`config.mk`:
```
export PLATFORM = asap7
export DESIGN_NAME = mac_seq_ctrl_5
export DESIGN_NICKNAME = d
export VERILOG_FILES = /design/src/rtl/mac_seq_ctrl_5_pkg.sv /design/src/rtl/mac_seq_ctrl_5.sv
export SDC_FILE = /design/constraint.sdc
export NUM_CORES = 1
export LEC_CHECK = 0
export BUFFER_PORTS_ARGS = -buffer_cell BUFx2_ASAP7_75t_R
export CORE_MARGIN = 1.2
export CORE_UTILIZATION = 42
export CORNER = TC
export DETAILED_ROUTE_END_ITERATION = 10
export GPL_TIMING_DRIVEN = 0
export PLACE_DENSITY = 0.8
export SLEW_MARGIN = 10
export SYNTH_ARGS = -nofsm -noshare
export SYNTH_HDL_FRONTEND = slang
export SYNTH_SLANG_ARGS = --single-unit
```
`constraint.sdc`:
```
# times in ps, capacitances in fF
create_clock -name clk -period 2360 [get_ports clk]
set_clock_uncertainty 15 [all_clocks]
set_input_delay 236 -clock clk [delete_from_list [all_inputs] [get_ports clk]]
set_output_delay 236 -clock clk [all_outputs]
set_load 5 [all_outputs]
```
`src/rtl/mac_seq_ctrl_5_pkg.sv`:
```
// Shared definitions for the multiplexed FP MAC sequencing controller:
// FSM states, step count and MAC status bit positions.
package mac_seq_ctrl_5_pkg;

   typedef enum logic [1:0] {
      ST_IDLE = 2'd0,
      ST_RUN  = 2'd1,
      ST_DONE = 2'd2
   } state_t;

   localparam int STEPS = 5;

   localparam int STAT_ZERO    = 0;
   localparam int STAT_INF     = 1;
   localparam int STAT_INVALID = 2;
   localparam int STAT_TINY    = 3;
   localparam int STAT_HUGE    = 4;
   localparam int STAT_INEXACT = 5;

endpackage

```
`src/rtl/mac_seq_ctrl_5.sv`:
```
// Steps a combinational 5-input FP MAC through select 0..4, feeding each result back
// as the next addend. Optional early abort on invalid status: MAC_SEQ_NAN_ABORT_EN.
//
// state   | meaning
// --------+---------------------------------------------------------
// IDLE    | waiting for a job, in_ready=1
// RUN     | driving MAC step 'step', accumulating result and status
// DONE    | out_valid=1 holding final result until out_ready
module mac_seq_ctrl_5
   import mac_seq_ctrl_5_pkg::*;
#(
   parameter int inst_sig_width = 23,
   parameter int inst_exp_width = 8,
   parameter int A_width        = inst_sig_width + inst_exp_width + 1
) (
   input  logic                   clk,
   input  logic                   rst,
   input  logic                   in_valid,
   output logic                   in_ready,
   input  logic [A_width*5-1:0]   in_a,
   input  logic [A_width*5-1:0]   in_b,
   input  logic [A_width-1:0]     in_c,
   input  logic [2:0]             in_rnd,
   output logic [2:0]             mac_select,
   output logic [A_width*5-1:0]   mac_inst_a,
   output logic [A_width-1:0]     mac_inst_b,
   output logic [A_width-1:0]     mac_inst_c,
   output logic [2:0]             mac_inst_rnd,
   input  logic [A_width-1:0]     mac_z,
   input  logic [7:0]             mac_status,
   output logic                   out_valid,
   input  logic                   out_ready,
   output logic [A_width-1:0]     out_z,
   output logic [7:0]             out_status
);

   state_t                 state;
   logic [2:0]             step;
   logic [A_width*5-1:0]   b_reg;
   logic [A_width-1:0]     acc;
   logic [7:0]             stat;
   logic                   last_step;

   assign mac_select = step;
   assign mac_inst_c = acc;

   always_comb begin
      mac_inst_b = b_reg[0 +: A_width];
      case (step)
         3'd1:    mac_inst_b = b_reg[A_width*1 +: A_width];
         3'd2:    mac_inst_b = b_reg[A_width*2 +: A_width];
         3'd3:    mac_inst_b = b_reg[A_width*3 +: A_width];
         3'd4:    mac_inst_b = b_reg[A_width*4 +: A_width];
         default: mac_inst_b = b_reg[0 +: A_width];
      endcase
   end

`ifdef MAC_SEQ_NAN_ABORT_EN
   assign last_step = (step == 3'(STEPS - 1)) || mac_status[STAT_INVALID];
`else
   assign last_step = (step == 3'(STEPS - 1));
`endif

   always_ff @(posedge clk or posedge rst) begin
      if (rst) begin
         state        <= ST_IDLE;
         step         <= '0;
         mac_inst_a   <= '0;
         b_reg        <= '0;
         mac_inst_rnd <= '0;
         acc          <= '0;
         stat         <= '0;
         in_ready     <= 1'b1;
         out_valid    <= 1'b0;
         out_z        <= '0;
         out_status   <= '0;
      end else begin
         case (state)
            ST_IDLE: begin
               if (in_valid && in_ready) begin
                  mac_inst_a   <= in_a;
                  b_reg        <= in_b;
                  mac_inst_rnd <= in_rnd;
                  acc          <= in_c;
                  step         <= '0;
                  stat         <= '0;
                  in_ready     <= 1'b0;
                  state        <= ST_RUN;
               end
            end
            ST_RUN: begin
               acc  <= mac_z;
               stat <= stat | mac_status;
               if (last_step) begin
                  // step returns to 0 so select/B idle at word 0 outside RUN
                  step       <= '0;
                  out_valid  <= 1'b1;
                  out_z      <= mac_z;
                  out_status <= stat | mac_status;
                  state      <= ST_DONE;
               end else begin
                  step <= step + 3'd1;
               end
            end
            ST_DONE: begin
               if (out_ready) begin
                  out_valid <= 1'b0;
                  in_ready  <= 1'b1;
                  state     <= ST_IDLE;
               end
            end
            default: state <= ST_IDLE;
         endcase
      end
   end

endmodule

```
`asap7_excerpts/config.mk`:
```
# Excerpt of asap7/config.mk
# A value set with ?= is a default, which the design's own settings replace.
export DONT_USE_CELLS          = *x1p*_ASAP7* *xp*_ASAP7*
export DONT_USE_CELLS          += SDF* ICG*
export PLACE_DENSITY ?= 0.60
export MIN_ROUTING_LAYER       ?= M2
export MIN_CLK_ROUTING_LAYER   ?= M4
export MAX_ROUTING_LAYER       ?= M7
```
`asap7_excerpts/tech.lef`:
```
# Excerpt of asap7/lef/asap7_tech_1x_201209.lef
LAYER M1
  TYPE ROUTING ;
  DIRECTION VERTICAL ;
  PITCH 0.036 ;
  WIDTH 0.018 ;
END M1
LAYER M2
  TYPE ROUTING ;
  DIRECTION HORIZONTAL ;
  WIDTH 0.018 ;
  PITCH 0.045 0.036 ;
END M2
LAYER M3
  TYPE ROUTING ;
  DIRECTION VERTICAL ;
  PITCH 0.036 ;
  WIDTH 0.018 ;
END M3
LAYER M4
  TYPE ROUTING ;
  DIRECTION HORIZONTAL ;
  PITCH 0.048 ;
  WIDTH 0.024 ;
END M4
LAYER M5
  TYPE ROUTING ;
  DIRECTION VERTICAL ;
  PITCH 0.048 ;
  WIDTH 0.024 ;
END M5
LAYER M6
  TYPE ROUTING ;
  DIRECTION HORIZONTAL ;
  PITCH 0.064 ;
  WIDTH 0.032 ;
END M6
LAYER M7
  TYPE ROUTING ;
  DIRECTION VERTICAL ;
  PITCH 0.064 ;
  WIDTH 0.032 ;
  TYPE ROUTING ;
  DIRECTION VERTICAL ;
END M7
# Excerpt of asap7/lef/asap7sc7p5t_28_R_1x_220121a.lef
SITE asap7sc7p5t
  CLASS CORE ;
  SIZE 0.054 BY 0.270 ;
END asap7sc7p5t
```
`asap7_excerpts/setRC.tcl`:
```
# Excerpt of asap7/setRC.tcl
# Resistance in kohm and capacitance in fF, per um of wire. Final timing uses extracted values instead.
set_layer_rc -layer M2 -resistance 4.62311E-02 -capacitance 1.84542E-01
set_layer_rc -layer M3 -resistance 3.63251E-02 -capacitance 1.53955E-01
set_layer_rc -layer M4 -resistance 2.03083E-02 -capacitance 1.89434E-01
set_layer_rc -layer M5 -resistance 1.93005E-02 -capacitance 1.71593E-01
set_layer_rc -layer M6 -resistance 1.18619E-02 -capacitance 1.76146E-01
set_layer_rc -layer M7 -resistance 1.25311E-02 -capacitance 1.47030E-01
set_wire_rc -signal -resistance 3.23151E-02 -capacitance 1.73323E-01
set_wire_rc -clock -resistance 5.13971E-02 -capacitance 1.44549E-01
```
`asap7_excerpts/cells.lib`:
```
/* An excerpt, not the whole library; the values are those that the flow read. It holds, for a
   selection of cell families, the type with the most instances after synthesis (run 1). It also
   covers part of the worst setup path after synthesis (run 1). Delay tables are given for some arcs
   of that path, cut to the rows and columns near its slews and loads. Where several tables fit an
   arc's edges, the slowest sets its delay; tables that set no delay on this path are left out.
   Further tables are examples, with their first few index points only. All files have the units and
   conditions of the first. Everything else is left out. */
/* asap7/lib/NLDM/asap7sc7p5t_INVBUF_RVT_TT_nldm_220122.lib.gz */
library (asap7sc7p5t_INVBUF_RVT_TT_nldm_211120) {
  delay_model : table_lookup;
  capacitive_load_unit (1,ff);
  leakage_power_unit : "1pW";
  time_unit : "1ps";
  voltage_unit : "1V";
  nom_temperature : 25;
  nom_voltage : 0.7;
  operating_conditions (PVT_0P7V_25C) {
    process : 1;
    temperature : 25;
    voltage : 0.7;
  }
  lu_table_template (delay_template_7x7_x1) {
    variable_1 : input_net_transition;
    variable_2 : total_output_net_capacitance;
  }
  cell (BUFx2_ASAP7_75t_R) {
    area : 0.0729;
    pin (Y) {
      direction : output;
      function : "A";
      timing () {
        related_pin : "A";
        timing_sense : positive_unate;
        timing_type : combinational;
        cell_rise (delay_template_7x7_x1) {
          index_1 ("20, 40, 80");
          index_2 ("2.88, 5.76, 11.52");
          values ( \
            "25.515, 31.5351, 43.0399", \
            "31.04, 37.1229, 48.6769", \
            "38.488, 44.615, 56.2311" \
          );
        }
      }
    }
    pin (A) {
      direction : input;
      capacitance : 0.534279;
      rise_capacitance : 0.534279;
      fall_capacitance : 0.53423;
    }
  }
  cell (INVx1_ASAP7_75t_R) {
    area : 0.04374;
    leakage_power () {
      value : 51.1588;
    }
    pin (Y) {
      direction : output;
      function : "!A";
    }
    pin (A) {
      direction : input;
      capacitance : 0.619928;
      rise_capacitance : 0.619928;
      fall_capacitance : 0.619647;
    }
  }
}
/* asap7/lib/NLDM/asap7sc7p5t_OA_RVT_TT_nldm_211120.lib.gz */
library (asap7sc7p5t_OA_RVT_TT_nldm_211120) {
  lu_table_template (delay_template_7x7_x1) {
    variable_1 : input_net_transition;
    variable_2 : total_output_net_capacitance;
  }
  power_lut_template (power_template_7x7_x1) {
    variable_1 : input_transition_time;
    variable_2 : total_output_net_capacitance;
  }
  cell (OA21x2_ASAP7_75t_R) {
    area : 0.10206;
    leakage_power () {
      value : 177.822;
    }
    pin (Y) {
      direction : output;
      function : "(A1 * B) + (A2 * B)";
      internal_power () {
        related_pin : "B";
        when : "(!A1 * A2)";
        rise_power (power_template_7x7_x1) {
          index_1 ("5, 10");
          index_2 ("1.44, 2.88");
          values ( \
            "0.171632, 0.179926", \
            "0.167973, 0.176017" \
          );
        }
      }
    }
    pin (A1) {
      direction : input;
      capacitance : 0.554684;
      rise_capacitance : 0.547145;
      fall_capacitance : 0.554684;
    }
    pin (A2) {
      direction : input;
      capacitance : 0.584891;
      rise_capacitance : 0.583924;
      fall_capacitance : 0.584891;
    }
    pin (B) {
      direction : input;
      capacitance : 0.572654;
      rise_capacitance : 0.572654;
      fall_capacitance : 0.565111;
    }
  }
  cell (OA22x2_ASAP7_75t_R) {
    area : 0.1458;
    pin (Y) {
      direction : output;
      function : "(A1 * B1) + (A1 * B2) + (A2 * B1) + (A2 * B2)";
      timing () {
        related_pin : "B2";
        timing_sense : positive_unate;
        timing_type : combinational;
        when : "(A1 * !A2 * !B1)";
        cell_fall (delay_template_7x7_x1) {
          index_1 ("10, 20");
          index_2 ("1.44, 2.88, 5.76");
          values ( \
            "27.5207, 31.2037, 37.1875", \
            "30.7048, 34.3799, 40.3625" \
          );
        }
      }
    }
    pin (A1) {
      direction : input;
      capacitance : 0.547235;
      rise_capacitance : 0.540577;
      fall_capacitance : 0.547235;
    }
    pin (A2) {
      direction : input;
      capacitance : 0.585863;
      rise_capacitance : 0.585863;
      fall_capacitance : 0.585277;
    }
    pin (B1) {
      direction : input;
      capacitance : 0.500152;
      rise_capacitance : 0.500072;
      fall_capacitance : 0.500152;
    }
    pin (B2) {
      direction : input;
      capacitance : 0.554659;
      rise_capacitance : 0.554659;
      fall_capacitance : 0.547861;
    }
  }
}
/* asap7/lib/NLDM/asap7sc7p5t_SEQ_RVT_TT_nldm_220123.lib */
library (asap7sc7p5t_SEQ_RVT_TT_nldm_220123) {
  lu_table_template (delay_template_7x7) {
    variable_1 : input_net_transition;
    variable_2 : total_output_net_capacitance;
  }
  power_lut_template (passive_power_template_7x1) {
    variable_1 : input_transition_time;
  }
  cell (DFFASRHQNx1_ASAP7_75t_R) {
    area : 0.37908;
    leakage_power () {
      value : 288.555;
    }
    pin (QN) {
      direction : output;
      function : "IQN";
      timing () {
        related_pin : "CLK";
        timing_sense : non_unate;
        timing_type : rising_edge;
        cell_fall (delay_template_7x7) {
          index_1 ("5, 10, 20");
          index_2 ("1.44, 2.88");
          values ( \
            "58.133, 67.2161", \
            "59.8579, 68.9454", \
            "63.2169, 72.3062" \
          );
        }
      }
    }
    pin (CLK) {
      direction : input;
      capacitance : 0.462899;
      rise_capacitance : 0.462899;
      fall_capacitance : 0.461096;
      internal_power () {
        when : "(!D * !RESETN * !SETN * !QN)";
        rise_power (passive_power_template_7x1) {
          index_1 ("5, 10, 20");
          values ( \
            "0.267014, 0.264108, 0.259228" \
          );
        }
      }
    }
    pin (D) {
      direction : input;
      capacitance : 0.561679;
      rise_capacitance : 0.561679;
      fall_capacitance : 0.558755;
    }
    pin (RESETN) {
      direction : input;
      capacitance : 0.73979;
      rise_capacitance : 0.73979;
      fall_capacitance : 0.737324;
    }
    pin (SETN) {
      direction : input;
      capacitance : 1.07945;
      rise_capacitance : 1.07724;
      fall_capacitance : 1.07945;
    }
    ff (IQN,IQNN) {
      clear : "!SETN";
      clocked_on : "CLK";
      next_state : "!D";
      preset : "!RESETN";
    }
  }
}
/* asap7/lib/NLDM/asap7sc7p5t_SIMPLE_RVT_TT_nldm_211120.lib.gz */
library (asap7sc7p5t_SIMPLE_RVT_TT_nldm_211120) {
  lu_table_template (delay_template_7x7_x1) {
    variable_1 : input_net_transition;
    variable_2 : total_output_net_capacitance;
  }
  cell (AND3x1_ASAP7_75t_R) {
    area : 0.08748;
    pin (Y) {
      direction : output;
      function : "(A * B * C)";
      timing () {
        related_pin : "A";
        timing_sense : positive_unate;
        timing_type : combinational;
        cell_rise (delay_template_7x7_x1) {
          index_1 ("40, 80");
          index_2 ("0.72, 1.44");
          values ( \
            "30.938, 34.7693", \
            "37.527, 41.366" \
          );
        }
      }
    }
    pin (A) {
      direction : input;
      capacitance : 0.589755;
      rise_capacitance : 0.589102;
      fall_capacitance : 0.589755;
    }
    pin (B) {
      direction : input;
      capacitance : 0.553015;
      rise_capacitance : 0.553015;
      fall_capacitance : 0.541101;
    }
    pin (C) {
      direction : input;
      capacitance : 0.55229;
      rise_capacitance : 0.55229;
      fall_capacitance : 0.539277;
    }
  }
  cell (NAND2x1_ASAP7_75t_R) {
    area : 0.08748;
    leakage_power () {
      value : 91.2355;
    }
    pin (Y) {
      direction : output;
      function : "(!A) + (!B)";
    }
    pin (A) {
      direction : input;
      capacitance : 0.990183;
      rise_capacitance : 0.990183;
      fall_capacitance : 0.953971;
    }
    pin (B) {
      direction : input;
      capacitance : 0.990331;
      rise_capacitance : 0.988843;
      fall_capacitance : 0.990331;
    }
  }
}
```
# Yosys cells after proc, flatten, opt, wreduce, memory -nomap -nowiden
# Index checks and enable logic that the tools add are counted.
# op_classes
add_sub_neg	1
n_mul	0
div	0
magnitude_cmp	0
n_eq_ne	9
shifts	0
muxes	18
n_bitwise	1
n_reduce_logical	11
# ops
cell	n
$pmux 32 s4	1
$pmux 32 s2	1
$mux 32	1
$pmux 8 s2	1
$reduce_and 3->1	3
$mux 8	1
$or 8x8->8	1
$eq 3x2->1 const B	2
$mux 2	3
$mux 3	2
$ne 2x2->1 const B	3
$pmux 2 s3	1
$pmux 3 s2	1
$reduce_and 2->1	3
$reduce_bool 2->1	3
$mux 1	4
$pmux 1 s2	2
$add 3x1->3 const B	1
$eq 3x1->1 const B	1
$eq 3x3->1 const B	1
$eq 2x1->1 const B	1
$eq 2x2->1 const B	1
$logic_not 2->1	1
$logic_and 1x1->1	1
# word_totals
register_bits	410
latchBits	0
ramBits	0
rom_bits	0
in_bits	399
out_inout_bits	272
elab_cells	51
n_memories	0

# Longest topological paths before layout
# Gate-level depths: netlist (run 1).
# logic_depth
ltp_word	3
ltp_mapped	8
depth_no_buf	4

# Worst setup path after synthesis (run 1)
# OpenSTA, ideal clock, no wires.
# synth_timing
path_kind	reg2out
start	register step[2] (netlist: mac_select[2])
end	output mac_inst_b[25]
t_arrival_ps	246.8
required_ps	2109.0
slack_ps	1862.2
path_stages_with_launch	7
n_path_buf	2
path_cell_list	DFFASRHQNx1 INVx1 BUFx2 BUFx2 AND3x1 OAI22x1 OA22x2
# synth_between
elab_chain_len	2
word_cells_on_any_way	5
cone_classes	eq/ne: 4; mux: 1
# synth_lines
item	line_no	source
start: declaration	mac_seq_ctrl_5.sv:38	logic [2:0] step;
start signal: assignment	mac_seq_ctrl_5.sv:102	step <= step + 3'd1;
$eq 3x3->1, or another cell as far along	mac_seq_ctrl_5.sv:49	case (step)
$pmux 32 s4 (*)	mac_seq_ctrl_5.sv:49	
end: declaration	mac_seq_ctrl_5.sv:26	output logic [A_width-1:0] mac_inst_b,
# Every way passes the cells marked *; elsewhere a longest branch is shown, timed or not.

# Worst setup path in the final report (run 1)
# layout_timing
start	register step[2] (netlist: mac_select[2])
end	output mac_inst_b[3]
# Same word-level chain as after synthesis.

# Cells and area after synthesis (run 1), for the excerpt's cell types
# synth_cells_by_type
lib_cell	n	total_area_um2
DFFASRHQNx1	410	155.423
OA21x2	357	36.435
INVx1	315	13.778
NAND2x1	204	17.846
BUFx2	70	5.103
AND3x1	34	2.974
OA22x2	32	4.666
other types (19)	509	53.844
all cells	1931	290.069

# Cell delays on the worst setup path before layout (run 1)
# OpenSTA, ideal clock, no wires.
# synth_path_start
path_kind	reg2out
launch_clk_at_ps	0.0
# synth_path_arcs
lib_cell	arc	edge_in_out	input_slew_ps	fanout	load_fF	cell_delay_ps
DFFASRHQNx1	CLK -> QN	rise -> fall	0.0	5	2.86	65.4
INVx1	A -> Y	fall -> rise	38.0	3	1.66	21.3
BUFx2	A -> Y	rise -> rise	24.5	10	5.78	32.8
BUFx2	A -> Y	rise -> rise	29.1	10	10.49	43.6
AND3x1	A -> Y	rise -> rise	49.5	1	1.12	34.6
OAI22x1	B2 -> Y	rise -> fall	17.1	1	0.55	11.4
OA22x2	B2 -> Y	fall -> fall	16.8	1	5.00	37.8
# synth_path_end
t_arrival_ps	246.8
required_ps	2109.0
slack_ps	1862.2

==> results of run 1 <==
==> cell type report <==
cell class                 instances  area share (%)
tap                              241           1.865
clock buffer                      30           2.132
buffer                           142           3.521
inverter                         316           3.687
clock inverter                     8          0.2979
timing repair buffer             679           13.97
tie                              410           4.759
multi-input combinational       1062           28.52
sequential                       410           41.24
==> cell families after synthesis <==
logic type | share of synthesized area, %
AND/OR/NAND/NOR | 17.37
AO/OA/AOI/OAI | 19.63
buffers and inverters | 9.349
flip-flops | 53.58
XOR/XNOR | 0.05529
other | 0.01508
==> worst max-delay path by stage <==
| stage | start | endpoint | cells after the start |
|---|---|---|---|
| 2_1_floorplan | rst | in_ready | 1 |
| 3_3_place_gp | rst | in_ready | 2 |
| 3_5_place_dp | mac_select[2] | mac_inst_b[3] | 7 |
| 4_1_cts | mac_select[2] | mac_inst_b[3] | 7 |
| 5_1_grt | mac_select[2] | mac_inst_b[3] | 7 |
| 6_report | mac_select[2] | mac_inst_b[3] | 7 |
==> metal layers <==
| metal | vias to the layer above | GRT usage [%] | share of wire (%) |
|---|---|---|---|
| M1 | 8024 | - | - |
| M2 | 12120 | 26.36 | 32 |
| M3 | 1928 | 21.67 | 43 |
| M4 | 483 | 6.091 | 16 |
| M5 | 6 | 6.145 | 9.0 |
| M6 | 0 | 0 | 0 |
| M7 | - | 0 | 0 |
==> cell usage in the layout, fill, tap and decap left out, types with 2 or more instances in the layout <==
cell         count
BUFx8            5
OR4x1           66
OA21x2         357
TIEHIx1        410
AOI211x1        32
AND3x1          34
INVx1          314
BUFx2          743
OA22x2          32
OAI22x1         32
NAND2x1        204
OR3x1           13
INVx4            4
BUFx6f          25
AO32x1          10
AND4x1          32
BUFx4f           8
BUFx24           8
AND2x2          14
INVx6            2
DFFASRHQNx1    410
BUFx3           38
OR2x2          195
AO21x1           6
BUFx16f         22
AOI21x1         32
==> where the power goes <==
part | leakage (nW) | internal (mW) | total (mW) | switching, mW
combinational | 194 | 0.253 | 0.596 | 0.342
sequential | 74.9 | 0.356 | 0.405 | 0.0490
clock | 13.7 | 0.0737 | 0.149 | 0.0757
==> metrics by stage <==
step / instances / area, um2 / power (mW)
6_report: 3298 / 376.8 / 1.150
3_3_place_gp: 3251 / 363.8 / 1.007
4_1_cts: 3298 / 376.8 / 1.154
5_1_grt: 3298 / 376.8 / 1.185
2_1_floorplan: 2340 / 308.0 / 0.8512
3_5_place_dp: 3260 / 367.7 / 1.006
==> results_dict.tcl, run 1 <==
set metrics [dict create \
    cpMostUsedCell "BUFx2" \
    io_pins 671 \
    syn_area_um2 290.1 \
    grt_pass1_wl_um 12410 \
    synth_top_cell_by_area "DFFASRHQNx1" \
    hold_viol_final 0 \
    status "completed" \
    timing.rr.start "state[0]" \
    grt_pass1_vias 20520 \
    wl_m3_um 3661 \
    drtIter0Drc 462 \
    syn_inst 1931 \
    yosysSeqAreaShare_pct 53.58 \
    reg2reg_depth 7 \
    worst_pin_slew_ps 101.3 \
    hp-class "register to register" \
    die_w_um 28.68 \
    root_buffer "BUFx8" \
    core.rowCount 96 \
    synthDistinctLibCells 26 \
    dp_slack_ps 1803 \
    syn2layout_area_growth_pct 29.92 \
    fp.coreArea_um2 678.8 \
    post-synth-top-count-cell "DFFASRHQNx1" \
    finish.utilization_pct 55.51 \
    cts_tree "done" \
    ys_top_cells_by_count "DFFASRHQNx1, OA21x2, INVx1" \
    drive_gt1_share_pct 47.79 \
    drc_errors 0 \
    h-tree-depth 1 \
    slowest_delay_ps 77 \
    clock_latency_ps 98 \
    path_class "register to output pin" \
    slew_headroom_pct 68.34 \
    hold_start "out_valid" \
    cts_sinks 410 \
    fin_crit_ps 662.4 \
    tns_ps 0 \
    port-buffer-count 670 \
    die_area_um2 822.5 \
    setup_ws_ps 1698 \
    timing.critical_path.max_delay_family "buffers and inverters" \
    wl_per_cell_um 2.594 \
    crit_path_max_fanout 10 \
    drv_slew 0 \
    viasPerCell 6.841 \
    start_util_pct 42.73 \
    nFillCells 3531 \
    clkTransAtPathRegs_ps 17 \
    yosys_warnings 1 \
    m2_length_um 2750 \
    period_share_pct 28.07 \
    cp_cell_sequence "INVx1 > BUFx2 > BUFx2 > AND3x1 > OAI22x1 > OA22x2 > BUFx2" \
    cts_max_path_buffers 3 \
    setup_viol 0 \
    ys.flop_type "DFFASRHQNx1" \
    cts_resized 0 \
    reg2reg_to "mac_inst_a[156]" \
    drv_cap 0 \
    p_leak_nw 282.4 \
    arrival_ps 411 \
    netlist.area_leader.share_pct 53.58 \
    path_buf_inv 4 \
    crit_required_ps 2109 \
    multiInputGateArea_um2 107.5 \
    grtUsageTotal_pct 12.06 \
    die_y_um 28.68 \
    grt_max_degree 55 \
    drt_first_pass_iters 4 \
    fin_hold_ws_ps 48.56 \
    num_vias 22560 \
    globalRouteOverflowTotal 0 \
    holdPathStages 1 \
    r2r_setup_slack_ps 2029 \
    ys_ff_latch 410 \
    async_reset_ff_share_pct 100.0 \
    fmax_mhz 1510 \
    ir_worst_vdd_uv 953.2 \
    synth_area_leaders "DFFASRHQNx1, OA21x2, NAND2x1" \
    cp_slowest_cell "DFFASRHQNx1" \
    hpwl_um 6872 \
    worst_setup_path_end_kind "output pin" \
    diodes 0 \
    wl_m4_um 1371 \
    min_to "out_valid" \
    power.density_nw_per_um2 3053 \
    globalplace.congestion 0.5834 \
    postCtsSetupBuffers 0 \
    final-seq-area_um2 155.4 \
    holdBufCountCts 0 \
    wirelength_um 8555 \
    final_nets 3444 \
    ant_nets 0 \
    cts_made_buffers 24 \
    synth.avg_cell_area_um2 0.1502 \
    rsz0062_at_grt "no" \
    crit_path_start_kind "register" \
]
Note: power is estimated with default switching activity, not from simulation.
==> run 2: changes to the inputs <==
PLACE_DENSITY = 0.82   (was 0.8)
clock period = 550 ps   (was 2360 ps; I/O delays follow)
==> run 2 against run 1 <==
Net effect:
- the run now ends with max-slew violations unresolved
- register-to-register slack got worse by 1800 ps
- clock power rose to 4.6 times the previous value
- sequential cell count did not move
- cell count grew 30%
==> results_dict.tcl, run 2 (same netlist as run 1, synthesis figures left out) <==
set metrics [dict create \
    viasPerCell 6.728 \
    fmax_mhz 2047 \
    clock_latency_ps 101 \
    dp_slack_ps 175.7 \
    grtUsageTotal_pct 13.75 \
    combPwrFrac_pct 54.6 \
    final_common_cell "BUFx2" \
    io_pins 671 \
    status "finished, violations left" \
    fin_hold_ws_ps 8.019 \
    path_class "register to output pin" \
    p_switching_mw 2.187 \
    final-seq-area_um2 155.4 \
    hpwl_um 6851 \
    wl_per_cell_um 2.519 \
    syn2layout_area_growth_pct 54.96 \
    p_leak_nw 351.9 \
    drv_cap 0 \
    crit_required_ps 480 \
    fin_crit_ps 488.6 \
    core.rowCount 96 \
    grt_pass1_vias 24740 \
    drtIter0Drc 533 \
    h-tree-depth 1 \
    slowest_delay_ps 76 \
    swShare_pct 40.76 \
    grt_max_degree 123 \
    power_frac_clock_pct 12.6 \
    finish.utilization_pct 66.21 \
    cts_max_path_buffers 3 \
    final_cell_mix "BUFx2, DFFASRHQNx1, TIEHIx1, OA21x2, INVx1" \
    crit_path_start_kind "register" \
    port-buffer-count 670 \
    ant_nets 0 \
    slew_headroom_pct -0.4232 \
    worst_setup_path_end_kind "output pin" \
    setup_viol 0 \
    hp-class "primary input to async pin" \
    drive_gt1_share_pct 60.65 \
    die_area_um2 822.5 \
    clkTransAtPathRegs_ps 18 \
    rsz0062_at_grt "no" \
    path_buf_inv 4 \
    globalRouteOverflowTotal 0 \
    timing.critical_path.max_delay_family "buffers and inverters" \
    hold_viol_final 0 \
    setup_ws_ps 61.44 \
    violations "max-slew violations" \
    multiInputGateArea_um2 107.5 \
    drt_first_pass_iters 6 \
    intPower_mw 3.178 \
    root_buffer "BUFx8" \
    worst_pin_slew_ps 321.4 \
    power.density_nw_per_um2 11940 \
    die_y_um 28.68 \
    ir_worst_vdd_uv 4384 \
    grt_pass1_wl_um 14290 \
    drc_errors 0 \
    cts_sinks 410 \
    cp_cell_sequence "INVx1 > BUFx2 > BUFx2 > AND3x1 > OAI22x1 > OA22x2 > BUFx2" \
    cts_tree "done" \
    fp.coreArea_um2 678.8 \
    nFillCells 2627 \
    start_util_pct 42.73 \
    die_w_um 28.68 \
    period_share_pct 88.83 \
    final_nets 4439 \
    drv_slew 7 \
    diodes 0 \
    wirelength_um 10820 \
    crit_path_max_fanout 10 \
    cp_slowest_cell "DFFASRHQNx1" \
    cts_resized 0 \
    cpMostUsedCell "BUFx2" \
    cts_made_buffers 24 \
    globalplace.congestion 0.5855 \
    arrival_ps 419 \
    num_vias 28910 \
    seq_power_share_pct 32.7 \
]
## run 2: final timing paths
path | startpoint | endpoint | slack, ps | depth (start not counted)
max | mac_select[2] | mac_inst_b[4] | 61 | 7
min | rst | mac_inst_c[25] | 8 | 5
max reg2reg | state[0] | b_reg[39] | 209 | 7
min reg2reg | out_valid | out_valid | 47 | 1
max in group asynchronous | rst | mac_inst_a[29] | 233 | 8
min in group clk | in_a[60] | mac_inst_a[60] | 9 | 5
## run 2: layout make-up
cell class                      instances  share of cell area [%]
Clock buffer                           33                   1.940
Timing Repair Buffer                 1674                   27.58
Inverter                              316                   3.120
Multi-Input combinational cell       1062                   23.91
Sequential cell                       410                   34.58
Tie cell                              410                   3.990
Tap cell                              241                   1.563
Buffer                                142                   2.952
Clock inverter                          9                  0.3601
## run 2: power groups by stage
stage	Combinational [mW]	Sequential, mW	Clock (mW)
4_1_cts	2.82	1.74	0.675
5_1_grt	3.02	1.77	0.703
3_5_place_dp	2.56	1.76	0
6_report	2.93	1.76	0.678
2_1_floorplan	1.90	1.73	0
3_3_place_gp	2.54	1.76	0
## run 2: tightest hold or removal path, cell delays in order
cell,delay [ps]
BUFx2,15
BUFx2,17
BUFx2,17
BUFx2,26
INVx13,14
## run 2: timing repair
item / 4_1_cts / 5_1_grt
setup buffers: 0 / 0
setup endpoints to repair: 0 / 0
hold buffers: 660 / 338
hold endpoints to repair: 482 / 187
## run 2: per-stage QoR
| step | cells | TNS, ps | power [mW] | cell area [um2] |
|---|---|---|---|---|
| 2_1_floorplan | 2340 | 0 | 3.633 | 308.0 |
| 3_3_place_gp | 3251 | -39.60 | 4.300 | 363.9 |
| 3_5_place_dp | 3254 | 0 | 4.318 | 365.3 |
| 4_1_cts | 3956 | 0 | 5.234 | 423.8 |
| 5_1_grt | 4297 | 0 | 5.492 | 449.5 |
| 6_report | 4297 | 0 | 5.366 | 449.5 |
## run 2: per-layer routing
layer	routed length (um)	vias to the layer above	global-route usage, %
M1	-	10020	-
M2	3073	15260	29.24
M3	5410	3035	28.12
M4	1589	591	4.782
M5	747	4	5.517
M6	0	0	0
M7	0	-	0
==> run 3: changes to the inputs <==
GPL_TIMING_DRIVEN = default   (was 0)
PLACE_DENSITY = 0.8   (was 0.82)
clock period = 610 ps   (was 550 ps; I/O delays follow)
==> run 3 against run 2 <==
Net effect:
- the flow now finishes without violations
- sequential share of layout area is 3.1 points higher
- worst hold slack worse by 4.6 ps
- via count is 11% lower
- critical path depth is 3 lower
- sequential power is 9.7% lower
- sequential cell count stayed put
- core utilization is 5.4 points lower
- cell count is 10% lower
- count of clock-buffer cells in the layout is 4 lower
- critical endpoint is now mac_inst_b[5]
==> results_dict.tcl, run 3 (same netlist as run 1, synthesis figures left out) <==
set metrics [dict create \
    syn2layout_area_growth_pct 42.37 \
    grt_pass1_vias 23500 \
    die_y_um 28.68 \
    p_leak_nw 303.1 \
    hold_viol_final 0 \
    io_pins 671 \
    fin_crit_ps 551.3 \
    cts_max_path_buffers 3 \
    clkTransAtPathRegs_ps 20 \
    tns_ps 0 \
    finish.utilization_pct 60.83 \
    crit_required_ps 534 \
    setup_viol 0 \
    crit_path_start_kind "register" \
    slew_headroom_pct 14.32 \
    viasPerCell 6.670 \
    core.rowCount 96 \
    rsz0062_at_grt "no" \
    drv_slew 0 \
    globalplace.congestion 0.5749 \
    slowest_delay_ps 109 \
    drv_cap 0 \
    hpwl_um 5930 \
    start_util_pct 42.73 \
    globalRouteOverflowTotal 0 \
    crit_path_max_fanout 34 \
    hp-class "primary input to register" \
    fmax_mhz 1814 \
    die_w_um 28.68 \
    power_frac_clock_pct 12.4 \
    power.density_nw_per_um2 10980 \
    arrival_ps 475 \
    final_cell_mix "BUFx2, DFFASRHQNx1, TIEHIx1, OA21x2, INVx1" \
    intPower_mw 2.689 \
    cts_made_buffers 23 \
    port-buffer-count 670 \
    drt_first_pass_iters 4 \
    holdPathStages 5 \
    drtIter0Drc 569 \
    root_buffer "BUFx8" \
    status "completed" \
    grtUsageTotal_pct 12.34 \
    wirelength_um 8889 \
    drive_gt1_share_pct 55.93 \
    period_share_pct 90.37 \
    p_switching_mw 1.846 \
    wl_per_cell_um 2.303 \
    grt_max_degree 113 \
    die_area_um2 822.5 \
    drc_errors 0 \
    cts_tree "done" \
    num_vias 25750 \
    cp_slowest_cell "DFFASRHQNx1" \
    cts_sinks 410 \
    reg2reg_depth 5 \
    worst_pin_slew_ps 274.2 \
    seq_power_share_pct 35.0 \
    path_buf_inv 1 \
    final_nets 4002 \
    cts_resized 0 \
    worstSetupPathDepth 4 \
    diodes 0 \
    grt_pass1_wl_um 13150 \
    ir_worst_vdd_uv 5403 \
    final_common_cell "BUFx2" \
    path_class "register to output pin" \
    ant_nets 0 \
    cp_cell_sequence "AND2x2 > XNOR2x2 > OA22x2 > BUFx2" \
    combPwrFrac_pct 52.6 \
    h-tree-depth 1 \
    worst_setup_path_end_kind "output pin" \
    fp.coreArea_um2 678.8 \
    swShare_pct 40.70 \
    timing.critical_path.max_delay_family "flip-flops" \
    clock_latency_ps 94 \
]
-- run 3: cell types whose count changed in the layout (fill, tap and decap cells not counted), moves of 3 or more --
cell	delta
BUFx2	-396
BUFx16f	-3
BUFx8	-4
BUFx6f	-14
BUFx3	-12
INVx3	+6
BUFx24	-3
BUFx4f	-8
-- run 3: routing by layer --
layer | routed length (um) | global-route usage, % | up-vias
M1 | - | - | 9144
M2 | 2649 | 26.32 | 13680
M3 | 4421 | 26.13 | 2410
M4 | 1306 | 4.227 | 509
M5 | 511 | 3.728 | 6
M6 | 0 | 0 | 0
M7 | 0 | 0 | -
-- run 3: final cells by class --
cell class              count  area (um2)
repair buffers           1380       102.3
flip-flops and latches    410       155.4
inverters                 316       14.03
fillers                  2829       265.9
well taps                 241       7.028
clock inverters            12       1.021
tie cells                 410       17.93
multi-input cells        1062       107.5
clock buffers              29       7.771
-- run 3: power groups by stage --
stage                     clock network, mW  registers [mW]  logic, mW
after floorplan                           0            1.57       1.71
after global placement                    0            1.60       2.23
after detailed placement                  0            1.60       2.24
after CTS                             0.565            1.59       2.35
after global routing                  0.585            1.61       2.47
final                                 0.564            1.59       2.38
-- run 3: final timing paths --
check / start / end / slack, ps
max: mac_select[0] / mac_inst_b[5] / 59
min: in_c[10] / mac_inst_c[10] / 3
min in group asynchronous: rst / mac_inst_a[128] / 17
max in group asynchronous: rst / b_reg[3] / 336
min reg2reg: out_valid / out_valid / 47
max reg2reg: state[0] / mac_inst_a[101] / 165
-- run 3: metrics by stage --
step	power [mW]	instances	hold WS (ps)	setup WS, ps	area [um2]
3_5_place_dp	3.843	3147	47.82	163.9	354.8
5_1_grt	4.657	3860	0.09541	40.90	413.0
4_1_cts	4.505	3826	-14.20	60.09	410.1
2_1_floorplan	3.277	2340	43.30	11.65	308.0
3_3_place_gp	3.827	3147	47.18	165.5	354.8
6_report	4.535	3860	3.422	58.75	413.0
-- run 3: worst min-delay path, cell delays in order --
cell and delay, ps:
BUFx2 15, AND4x1 16, AOI211x1 12, AOI21x1 8, BUFx2 18
-- run 3: what timing repair did --
action                                  CTS  global route
hold buffers                            638            33
setup buffers                             0             0
hold endpoints to repair                511            62
endpoints found under the setup margin    0             0
